**src/rtl/pid_seq.sv**
```systemverilog
// PID controller sharing one signed multiplier across P, I and D terms.
// A five-state sequencer computes one term per cycle, then sums them into a saturated drive command.
module pid_seq #(
    parameter logic [3:0] P_COEFF = 4'h8,
    parameter logic [3:0] D_COEFF = 4'h7
) (
    input  logic        clk,
    input  logic        rst_n,
    input  logic [11:0] error,
    input  logic        err_vld,
    input  logic        moving,
    output logic [11:0] drv,
    output logic        drv_vld,
    output logic        busy
);

    typedef enum logic [2:0] {
        IDLE  = 3'd0,
        PTERM = 3'd1,
        ITERM = 3'd2,
        DTERM = 3'd3,
        SUM   = 3'd4
    } state_t;

    state_t state_q, state_d;

    logic [9:0]  err_sat_q, err_sat_d;
    logic        moving_q, moving_d;
    logic [13:0] p_q, p_d;
    logic [11:0] i_q, i_d;
    logic [13:0] d_q, d_d;
    logic [15:0] integ_q, integ_d;
    logic [9:0]  prev_err_q, prev_err_d;
    logic [11:0] drv_q, drv_d;
    logic        drv_vld_q, drv_vld_d;

    // FSM control strobes
    logic cap_en, p_en, i_en, d_en, sum_en, sel_d;

    // ---------------- state register ----------------
    always_ff @(posedge clk or negedge rst_n) begin
        if (!rst_n) state_q <= IDLE;
        else        state_q <= state_d;
    end

    // ---------------- next state ----------------
    always_comb begin
        state_d = state_q;
        case (state_q)
            IDLE:    if (err_vld) state_d = PTERM;
            PTERM:   state_d = ITERM;
            ITERM:   state_d = DTERM;
            DTERM:   state_d = SUM;
            SUM:     state_d = IDLE;
            default: state_d = IDLE;
        endcase
    end

    // ---------------- FSM outputs ----------------
    always_comb begin
        cap_en = 1'b0;
        p_en   = 1'b0;
        i_en   = 1'b0;
        d_en   = 1'b0;
        sum_en = 1'b0;
        sel_d  = 1'b0;
        busy   = 1'b1;
        case (state_q)
            IDLE:    begin busy = 1'b0; cap_en = err_vld; end
            PTERM:   p_en = 1'b1;
            ITERM:   i_en = 1'b1;
            DTERM:   begin d_en = 1'b1; sel_d = 1'b1; end
            SUM:     sum_en = 1'b1;
            default: busy = 1'b0;
        endcase
    end

    // ---------------- input saturation ----------------
    logic signed [11:0] err_s;
    logic [9:0]         err_sat;

    always_comb begin
        err_s = error;
        if (err_s > 12'sd511)       err_sat = 10'h1FF;
        else if (err_s < -12'sd512) err_sat = 10'h200;
        else                        err_sat = error[9:0];
    end

    // ---------------- derivative difference ----------------
    logic signed [10:0] diff;
    logic [7:0]         diff_sat;

    always_comb begin
        diff = $signed({err_sat_q[9], err_sat_q}) - $signed({prev_err_q[9], prev_err_q});
        if (diff > 11'sd127)       diff_sat = 8'h7F;
        else if (diff < -11'sd128) diff_sat = 8'h80;
        else                       diff_sat = diff[7:0];
    end

    // ---------------- shared multiplier ----------------
    // Operands are widened to 14 bits; legal coefficients keep the product in range.
    logic [9:0]         mul_a;
    logic [4:0]         mul_b;
    logic signed [13:0] mul_a14, mul_b14, mul_p;

    always_comb begin
        mul_a   = sel_d ? {{2{diff_sat[7]}}, diff_sat} : err_sat_q;
        mul_b   = sel_d ? {1'b0, D_COEFF} : {1'b0, P_COEFF};
        mul_a14 = $signed({{4{mul_a[9]}}, mul_a});
        mul_b14 = $signed({9'd0, mul_b});
        mul_p   = mul_a14 * mul_b14;
    end

    // ---------------- integrator ----------------
    logic [15:0] err_ext, integ_sum, integ_next;
    logic        integ_ovf;

    always_comb begin
        err_ext    = {{6{err_sat_q[9]}}, err_sat_q};
        integ_sum  = integ_q + err_ext;
        integ_ovf  = (integ_q[15] == err_ext[15]) && (integ_sum[15] != integ_q[15]);
        if (!moving_q)      integ_next = 16'd0;
        else if (integ_ovf) integ_next = integ_q;
        else                integ_next = integ_sum;
    end

    // ---------------- final sum ----------------
    logic signed [14:0] total;
    logic [11:0]        total_sat;

    always_comb begin
        total = $signed({p_q[13], p_q}) + $signed({{3{i_q[11]}}, i_q}) + $signed({d_q[13], d_q});
        if (total > 15'sd2047)       total_sat = 12'h7FF;
        else if (total < -15'sd2048) total_sat = 12'h800;
        else                         total_sat = total[11:0];
    end

    // ---------------- datapath next state ----------------
    always_comb begin
        err_sat_q_hold();
    end

    function automatic void err_sat_q_hold();
    endfunction

    always_comb begin
        err_sat_d  = err_sat_q;
        moving_d   = moving_q;
        p_d        = p_q;
        i_d        = i_q;
        d_d        = d_q;
        integ_d    = integ_q;
        prev_err_d = prev_err_q;
        drv_d      = drv_q;
        drv_vld_d  = 1'b0;
        if (cap_en) begin
            err_sat_d = err_sat;
            moving_d  = moving;
        end
        if (p_en) p_d = mul_p;
        if (i_en) begin
            integ_d = integ_next;
            i_d     = integ_next[15:4];
        end
        if (d_en) begin
            d_d        = mul_p;
            prev_err_d = err_sat_q;
        end
        if (sum_en) begin
            drv_d     = total_sat;
            drv_vld_d = 1'b1;
        end
    end

    always_ff @(posedge clk or negedge rst_n) begin
        if (!rst_n) begin
            err_sat_q  <= '0;
            moving_q   <= 1'b0;
            p_q        <= '0;
            i_q        <= '0;
            d_q        <= '0;
            integ_q    <= '0;
            prev_err_q <= '0;
            drv_q      <= '0;
            drv_vld_q  <= 1'b0;
        end else begin
            err_sat_q  <= err_sat_d;
            moving_q   <= moving_d;
            p_q        <= p_d;
            i_q        <= i_d;
            d_q        <= d_d;
            integ_q    <= integ_d;
            prev_err_q <= prev_err_d;
            drv_q      <= drv_d;
            drv_vld_q  <= drv_vld_d;
        end
    end

    assign drv     = drv_q;
    assign drv_vld = drv_vld_q;

endmodule

```
**config.mk**
```make
export PLATFORM = asap7
export DESIGN_NAME = pid_seq
export DESIGN_NICKNAME = d
export VERILOG_FILES = /design/src/rtl/pid_seq.sv
export SDC_FILE = /design/constraint.sdc
export NUM_CORES = 1
export LEC_CHECK = 0
export BUFFER_PORTS_ARGS = -buffer_cell BUFx2_ASAP7_75t_R
export CAP_MARGIN = 25
export CELL_PAD_IN_SITES_DETAIL_PLACEMENT = 0
export CELL_PAD_IN_SITES_GLOBAL_PLACEMENT = 1
export CORE_MARGIN = 0.5
export CORE_UTILIZATION = 45
export CORNER = BC
export CTS_BUF_LIST = BUFx2_ASAP7_75t_R
export CTS_CLUSTER_SIZE = 28
export DETAILED_ROUTE_END_ITERATION = 12
export PLACE_DENSITY_LB_ADDON = 0.1
export SETUP_SLACK_MARGIN = 2.0
export SLEW_MARGIN = 5
export SYNTH_ARGS = -nofsm -noshare
export SYNTH_HDL_FRONTEND = slang
export SYNTH_SLANG_ARGS = --single-unit
export TNS_END_PERCENT = 50
```
**constraint.sdc**
```tcl
# times in ps, capacitances in fF
create_clock -name clk -period 842 [get_ports clk]
set_clock_uncertainty 20 [all_clocks]
set_input_delay 168.4 -clock clk [delete_from_list [all_inputs] [get_ports clk]]
set_output_delay 168.4 -clock clk [all_outputs]
set_load 1 [all_outputs]
```
==> flow_summary.toml, run 1 <==
[outcome]
status = "complete, no violations"

[place]
routabilityCongestion = 0.559
place_hpwl_um = 1340
io_buffers = 29

[global_routing]
grt_max_degree = 48
overflow = 0
grt_pass1_vias = 5504
track_usage = 0.0964
grt_pass1_wl_um = 2800

[layout]
final_core_util = 0.494
nets = 791
drive_gt1_frac = 0.337
areaGrowthSynthToFinish_pct = 8.01
diodes = 0

[synth]
netlist_instances = 658
ys_ff_latch = 79
ys.flop_type = "DFFASRHQNx1"
ys.warnings.count = 1
synth.area.top_cells = "DFFASRHQNx1 (33%), OA21x2 (6.3%), XNOR2x2 (6.2%)"
avgSynthCellArea_sq_um = 0.138
synth_top_area_frac = 0.330
synth_cell_types = 54
ys_seq_area_frac = 0.330
synth_top_area_cell = "DFFASRHQNx1"
synth_area_sq_um = 90.8
synthArstFlopShare = 1.00

[setup_path]
startpoint = "err_sat_q[1]"
endpoint_kind = "flop"
worst_path_max_delay_cell = "FAx1"
cp_slowest_stage_delay_ps = 102
arrival_ps = 710
worstPathMaxFanout = 9
required_ps = 867
r2r_start = "err_sat_q[1]"
crit_chain = "INVx1, OA211x2, OA31x2, OA31x2, MAJx2, MAJx2, FAx1, NAND2x1, NAND2x1, AO221x1, XNOR2x2, AND2x2, AO21x1, XNOR2x2, FAx1, OR2x2, AO32x2, AOI221x1, OR4x1, OA211x2"
start_kind = "flop"
worst-setup-path-type = "flop to flop"

[floorplan]
dieArea_sq_um = 231
initial_core_util = 0.457
io_pins = 30
die_w_um = 15.2
die_h_um = 15.2
num_rows = 52
core_area_sq_um = 199

[detailed_routing]
antenna_left = 0
via_count = 5980
wl_m3_um = 944
wirelength_um = 1740
drt-m2-wl_um = 667
viasPerCell = 6.98
routed-wl-m4_um = 104
initialDrtViolationCount = 137
wire_per_inst_um = 2.03
firstDrtPassIters = 4
post-route-drc-count = 0

[sta]
tns_ps = 0
timing.slew.headroom = 0.527
final_hold_viol_count = 0
tightest_slew_ps = 151
drv_slew = 0
finalCriticalPeriod_ps = 685
fmax_mhz = 1460
rsz0062_at_grt = "false"
final-setup-viol-count = 0
min_period_over_period = 0.813

[clock_tree]
cts.clk_slew.worst_paths_ps = 28
cts_buffers = 9
cts_resized = 0
cts_root_buf = "BUFx2"
cts_setup_buffers = 0
hold_buffers = 0
cts_buffer_depth = 2
htree_levels = 3
clock_sinks = 79
clkLatencyLatePin_ps = 49
cts_tree = "done"

[worst_hold_path]
hold_path.class = "flop to flop"
hp-start = "drv[1]"

[flow_run]
maxCapViolCount = 0
cells in the mapped netlist, types with 2 or more instances:
cell type,instances
AND2x2,25
AND2x4,3
AND3x1,30
AND3x2,2
AND4x1,3
AO211x2,2
AO21x1,45
AO221x1,4
AO31x2,2
AOI211x1,8
AOI21x1,5
AOI221x1,3
BUFx2,21
BUFx6f,4
DFFASRHQNx1,79
FAx1,26
INVx1,92
INVx2,6
MAJx2,28
NAND2x1,52
NAND3x1,5
NOR2x1,12
NOR3x1,2
OA211x2,13
OA21x2,56
OA31x2,4
OAI21x1,20
OAI22x1,2
OR2x2,8
OR3x1,15
OR3x4,2
OR4x1,7
XNOR2x1,7
XNOR2x2,35
XOR2x2,11
worst max-delay path: cells and delay by family, from the launching register on:
kind	cells	cell delay (ps)
XOR/XNOR	2	54
AND/OR/NAND/NOR	5	150
flip-flops	1	66
buffers and inverters	1	18
adder cells (fa/ha/maj)	4	169
AO/OA/AOI/OAI	8	198
metal layers:
metal  share of wire  track usage
M3              0.54        0.208
M4             0.060       0.0144
M5             0.015       0.0225
M2              0.38        0.223
M7                 0            0
M6                 0            0
stage by stage:
step	instance area, sq um	setup WS [ps]	std cells	hold slack (ps)
finish	98.1	157	857	19.6
global route	98.1	137	857	21.3
CTS	98.1	160	857	20.3
detailed placement	97.0	164	842	19.5
global placement	97.0	176	842	19.4
floorplan	94.2	219	736	18.0
area by class of cell:
type	instances	area (sq um)
Timing Repair Buffer	31	2.29
Fill cell	1068	101
Clock inverter	4	0.277
Tap cell	104	3.03
Sequential cell	79	29.9
Inverter	99	4.45
Tie cell	79	3.46
Clock buffer	11	0.802
Multi-Input combinational cell	450	53.8
cell usage in the layout, fill, tap and decap left out, drive strengths merged, types with 5 or more instances in the layout:
master	synthesis	layout
MAJ	28	28
OR3	18	18
TIEHI	1	79
DFFASRHQN	79	79
BUF	29	42
FA	26	26
OAI21	20	20
XOR2	11	11
OA211	13	13
AND2	28	28
OR2	9	9
OR4	7	7
INV	99	103
NOR2	12	12
NAND3	5	5
OA21	56	56
XNOR2	42	42
AOI211	8	8
AO21	46	46
AND3	32	32
NAND2	52	52
AOI21	5	5
worst paths after layout:
check / end / slack (ps) / cells past startpoint
max: d_q[8] / 157 / 20
min: drv[1] / 20 / 1
max reg2reg: d_q[8] / 157 / 20
min reg2reg: drv[1] / 20 / 1
max in group asynchronous: integ_q[14] / 599 / 2
min in group asynchronous: d_q[2] / 108 / 1
sequential cells by signal, summed over array words and instances (netlist names):
signal,flops
d_q,13
prev_err_q,10
drv_vld,1
state_q,3
integ_q,16
moving_q,1
err_sat_q,10
p_q,13
drv,12
cell families (layout without fill, tap and decap cells):
group,after synthesis,in the layout,share of synthesized area
and+or+nand+nor,172,172,0.182
AOI/OAI and AO/OA,171,171,0.218
buffers and inverters,128,145,0.0769
DFF,79,79,0.330
adders and majority gates,54,54,0.0989
xor gates and xnor gates,53,53,0.0947
other,1,79,0.000482
Power of run 1 is not shown: default switching activity piles up to over one toggle a cycle in this logic, so the estimate is an artifact.
==> run 2: changes to the inputs <==
ABC_AREA = 1   (was unset)
clock period = 690 ps   (was 842 ps; I/O delays follow)
==> flow_summary.toml, run 2 <==
[detailed_routing]
wl_m3_um = 1020
antenna_left = 0
initialDrtViolationCount = 138
post-route-drc-count = 0
wire_per_inst_um = 1.89
viasPerCell = 6.56
wirelength_um = 1900
drt-m2-wl_um = 745
via_count = 6569
firstDrtPassIters = 3
routed-wl-m4_um = 102

[setup_path]
endpoint_kind = "flop"
arrival_ps = 613
required_ps = 705
cp_slowest_stage_delay_ps = 66
worst_path_max_delay_cell = "DFFASRHQNx1"
worstPathMaxFanout = 6
start_kind = "flop"
cp_common_cell = "INVx1"
worst-setup-path-type = "flop to flop"

[synth]
netlist_top_cells_count = "INVx1 (133), NOR2x1 (107), DFFASRHQNx1 (79)"
synth.area.top_cells = "DFFASRHQNx1 (31%), NOR2x1 (9.6%), AO21x1 (6.6%)"
synth_top_area_frac = 0.306
yosysMostFrequentCell = "INVx1"
netlist_instances = 786
ys_seq_area_frac = 0.306
ys.warnings.count = 1
synthArstFlopShare = 1.00
synth_top_area_cell = "DFFASRHQNx1"
synth_area_sq_um = 97.9
ys.flop_type = "DFFASRHQNx1"
ys_ff_latch = 79
avgSynthCellArea_sq_um = 0.125
synth_cell_types = 40

[sta]
fmax_mhz = 1670
final-setup-viol-count = 0
timing.slew.headroom = 0.545
tightest_slew_ps = 145
finalCriticalPeriod_ps = 598
min_period_over_period = 0.866
whs_ps = 18.4
tns_ps = 0
final_hold_viol_count = 0
drv_slew = 0
rsz0062_at_grt = "false"

[clock_tree]
hold_buffers = 0
cts_root_buf = "BUFx2"
cts_tree = "done"
htree_levels = 3
cts_buffers = 9
clkLatencyLatePin_ps = 51
cts_buffer_depth = 2
clock_sinks = 79
cts_resized = 0
cts.clk_slew.worst_paths_ps = 30
cts_setup_buffers = 0

[worst_hold_path]
hold_path.class = "flop to flop"

[floorplan]
die_h_um = 15.7
die_w_um = 15.7
initial_core_util = 0.457
io_pins = 30
num_rows = 54
dieArea_sq_um = 248
core_area_sq_um = 214

[global_routing]
grt_pass1_vias = 6176
grt_max_degree = 50
overflow = 0
track_usage = 0.0987
grt_pass1_wl_um = 3060

[layout]
fillers = 1209
regMostFlops = "integ_q"
diodes = 0
drive_gt1_frac = 0.194
layout_common_cells = "INVx1 (133), NOR2x1 (107), DFFASRHQNx1 (79), TIEHIx1 (79), AO21x1 (74)"
areaGrowthSynthToFinish_pct = 8.88
nets = 930
largestRegisters = "integ_q (16), d_q (13), p_q (13)"
largest_reg_flops = 16
final_common_cell = "INVx1"

[place]
routabilityCongestion = 0.561
io_buffers = 29
place_hpwl_um = 1530

[flow_run]
maxCapViolCount = 0

[outcome]
status = "complete, no violations"
-- run 2: changes by cell type in the layout (fill, tap and decap cells not counted), sizes merged, moves of 27 or more --
cell	delta
NOR2	+104
INV	+52
MAJ	-27
AO21	+29
NAND2	+27
AOI21	+37
XNOR2	-33
OA21	-27
-- run 2: through the flow --
| stage | util | instances | cell area, sq um | setup slack (ps) |
|---|---|---|---|---|
| after global placement | 0.492 | 985 | 105 | 112 |
| final | 0.498 | 1001 | 107 | 92.1 |
| after detailed placement | 0.492 | 985 | 105 | 98.3 |
| after floorplan | - | 864 | 101 | 137 |
| after CTS | 0.498 | 1001 | 107 | 91.5 |
| after global routing | 0.498 | 1001 | 107 | 62.7 |
-- run 2: logic make-up after synthesis --
group	synth area share
and+or+nand+nor	0.261
AOI/OAI and AO/OA	0.231
buffers and inverters	0.0863
DFF	0.306
xor gates and xnor gates	0.0597
adders and majority gates	0.0556
other	0.000447
-- run 2: layout make-up --
class                           count  area [sq um]  area share
Multi-Input combinational cell    538          59.4       0.558
Sequential cell                    79          29.9       0.281
Inverter                          149          7.01      0.0658
Tie cell                           79          3.46      0.0324
Tap cell                          108          3.15      0.0296
Timing Repair Buffer               32          2.38      0.0223
Clock buffer                       10         0.729     0.00684
Clock inverter                      6         0.452     0.00424
-- run 2: path summary, 6_finish.rpt --
path / slack (ps) / cells after the start / endpoint / startpoint
max reg2reg: 92 / 26 / p_q[6] / err_sat_q[2]
min reg2reg: 18 / 1 / integ_q[0] / integ_q[0]
max in group asynchronous: 476 / 2 / p_q[11] / rst_n
min in group asynchronous: 79 / 1 / drv[7] / rst_n
max: 92 / 26 / p_q[6] / err_sat_q[2]
min: 18 / 1 / integ_q[0] / integ_q[0]
-- run 2: routing by layer --
metal  vias up  track usage  part of all wire
M1        2544            -                 -
M2        3779        0.224              0.39
M3         220        0.217              0.54
M4          26       0.0157             0.054
M5           0       0.0200             0.017
M6           0            0                 0
M7           -            0                 0
-- run 2: critical path: cells and delay by family, from the launching register on --
| kind | cells | cell delay (ps) |
|---|---|---|
| xor gates and xnor gates | 1 | 26 |
| and+or+nand+nor | 8 | 136 |
| buffers and inverters | 6 | 104 |
| adders and majority gates | 2 | 79 |
| AOI/OAI and AO/OA | 9 | 148 |
| DFF | 1 | 66 |
Power of run 2 is left out for the same reason.
==> run 3: changes to the inputs <==
CTS_BUF_LIST = unset   (was BUFx2_ASAP7_75t_R)
==> flow_summary.toml, run 3 (synthesis gave the netlist of run 2 again) <==
[place]
place_hpwl_um = 1530
pre_cts_ws_ps = 98.3
io_buffers = 29
placed_cell_area_sq_um = 105
routabilityCongestion = 0.561

[detailed_routing]
viasPerCell = 6.57
post-route-drc-count = 0
initialDrtViolationCount = 141
wl_m3_um = 1010
antenna_left = 0
routed-wl-m4_um = 102
wirelength_um = 1890
via_count = 6573
routed.top_layer = "M5"
firstDrtPassIters = 3
drt-m2-wl_um = 746
wire_per_inst_um = 1.89

[sta]
rsz0062_at_grt = "false"
drv_slew = 0
layout_setup_ws_ps = 93.3
final-setup-viol-count = 0
timing.slew.headroom = 0.550
tns_ps = 0
final_hold_viol_count = 0
finalCriticalPeriod_ps = 597
tightest_slew_ps = 144
fmax_mhz = 1680
min_period_over_period = 0.865

[floorplan]
initial_core_util = 0.457
dieArea_sq_um = 248
io_pins = 30
die_h_um = 15.7
core_area_sq_um = 214
die_w_um = 15.7
num_rows = 54

[clock_tree]
clock_sinks = 79
cts_setup_buffers = 0
clkLatencyLatePin_ps = 49
cts_tree = "done"
cts_buffer_depth = 2
cts_buffers = 9
cts.clk_slew.worst_paths_ps = 19
htree_levels = 3
hold_buffers = 0
cts_resized = 0
cts_root_buf = "BUFx4"

[global_routing]
track_usage = 0.0984
grt_pass1_vias = 6173
grt_max_degree = 50
overflow = 0
grt_pass1_wl_um = 3060

[setup_path]
arrival_ps = 611
worst-setup-path-type = "flop to flop"
start_kind = "flop"
worstPathMaxFanout = 6
critical-path-top-delay-family = "compound AO/OA/AOI/OAI gates"
required_ps = 704
crit_buf_inv = 6
worst_path_max_delay_cell = "FAx1"
cp_common_cell = "INVx1"
endpoint_kind = "flop"
cp_slowest_stage_delay_ps = 65

[layout]
largest_reg_flops = 16
nets = 930
final_common_cell = "INVx1"
regMostFlops = "integ_q"
areaGrowthSynthToFinish_pct = 9.44
largestRegisters = "integ_q (16), d_q (13), p_q (13)"
drive_gt1_frac = 0.194
postLayoutCellArea_sq_um = 107
layout_common_cells = "INVx1 (133), NOR2x1 (107), DFFASRHQNx1 (79), TIEHIx1 (79), AO21x1 (74)"
final_core_util = 0.500
diodes = 0
fillers = 1199

[flow_run]
maxCapViolCount = 0

[worst_hold_path]
hold_path.class = "flop to flop"

[outcome]
status = "complete, no violations"
run 3: cell types whose count changed in the layout (fill, tap and decap cells not counted):
cell / delta
BUFx12: +1
BUFx4: +9
INVx2: -2
BUFx2: -9
BUFx8: +1
run 3: worst register-to-register path, delay by kind of cell, from the launching register on:
family,cells,stage delay [ps]
compound gates,9,149
buf+inv,6,105
xor+xnor,1,26
fa+ha+maj,2,79
simple gates,8,139
flops,1,64
run 3: metrics by stage:
| stage | hold WS [ps] | std cells |
|---|---|---|
| finish | 18.7 | 1001 |
| global route | 20.0 | 1001 |
| CTS | 18.6 | 1001 |
| detailed placement | 18.6 | 985 |
| global placement | 18.2 | 985 |
| floorplan | 16.7 | 864 |
run 3: layout make-up:
type                       instances  area (sq um)  area share
multi-input combinational        538          59.4       0.555
sequential                        79          29.9       0.280
inverter                         149          7.01      0.0655
tie                               79          3.46      0.0323
tap                              108          3.15      0.0294
timing repair buffer              32          2.38      0.0222
clock buffer                      12          1.40      0.0131
clock inverter                     4         0.335     0.00313
run 3: worst paths after layout:
check	startpoint	end	slack [ps]	depth (start not counted)
worst max-delay path	err_sat_q[2]	p_q[6]	93	26
worst min-delay path	integ_q[0]	integ_q[0]	19	1
worst max register to register	err_sat_q[2]	p_q[6]	93	26
worst min register to register	integ_q[0]	integ_q[0]	19	1
max in group asynchronous	rst_n	p_q[11]	474	2
min in group asynchronous	rst_n	drv[7]	83	1
run 3: layer usage:
layer,up-vias,global-route usage
M1,2544,-
M2,3782,0.223
M3,224,0.217
M4,23,0.0157
M5,0,0.0200
M6,0,0
M7,-,0
Power of run 3 is left out for the same reason.
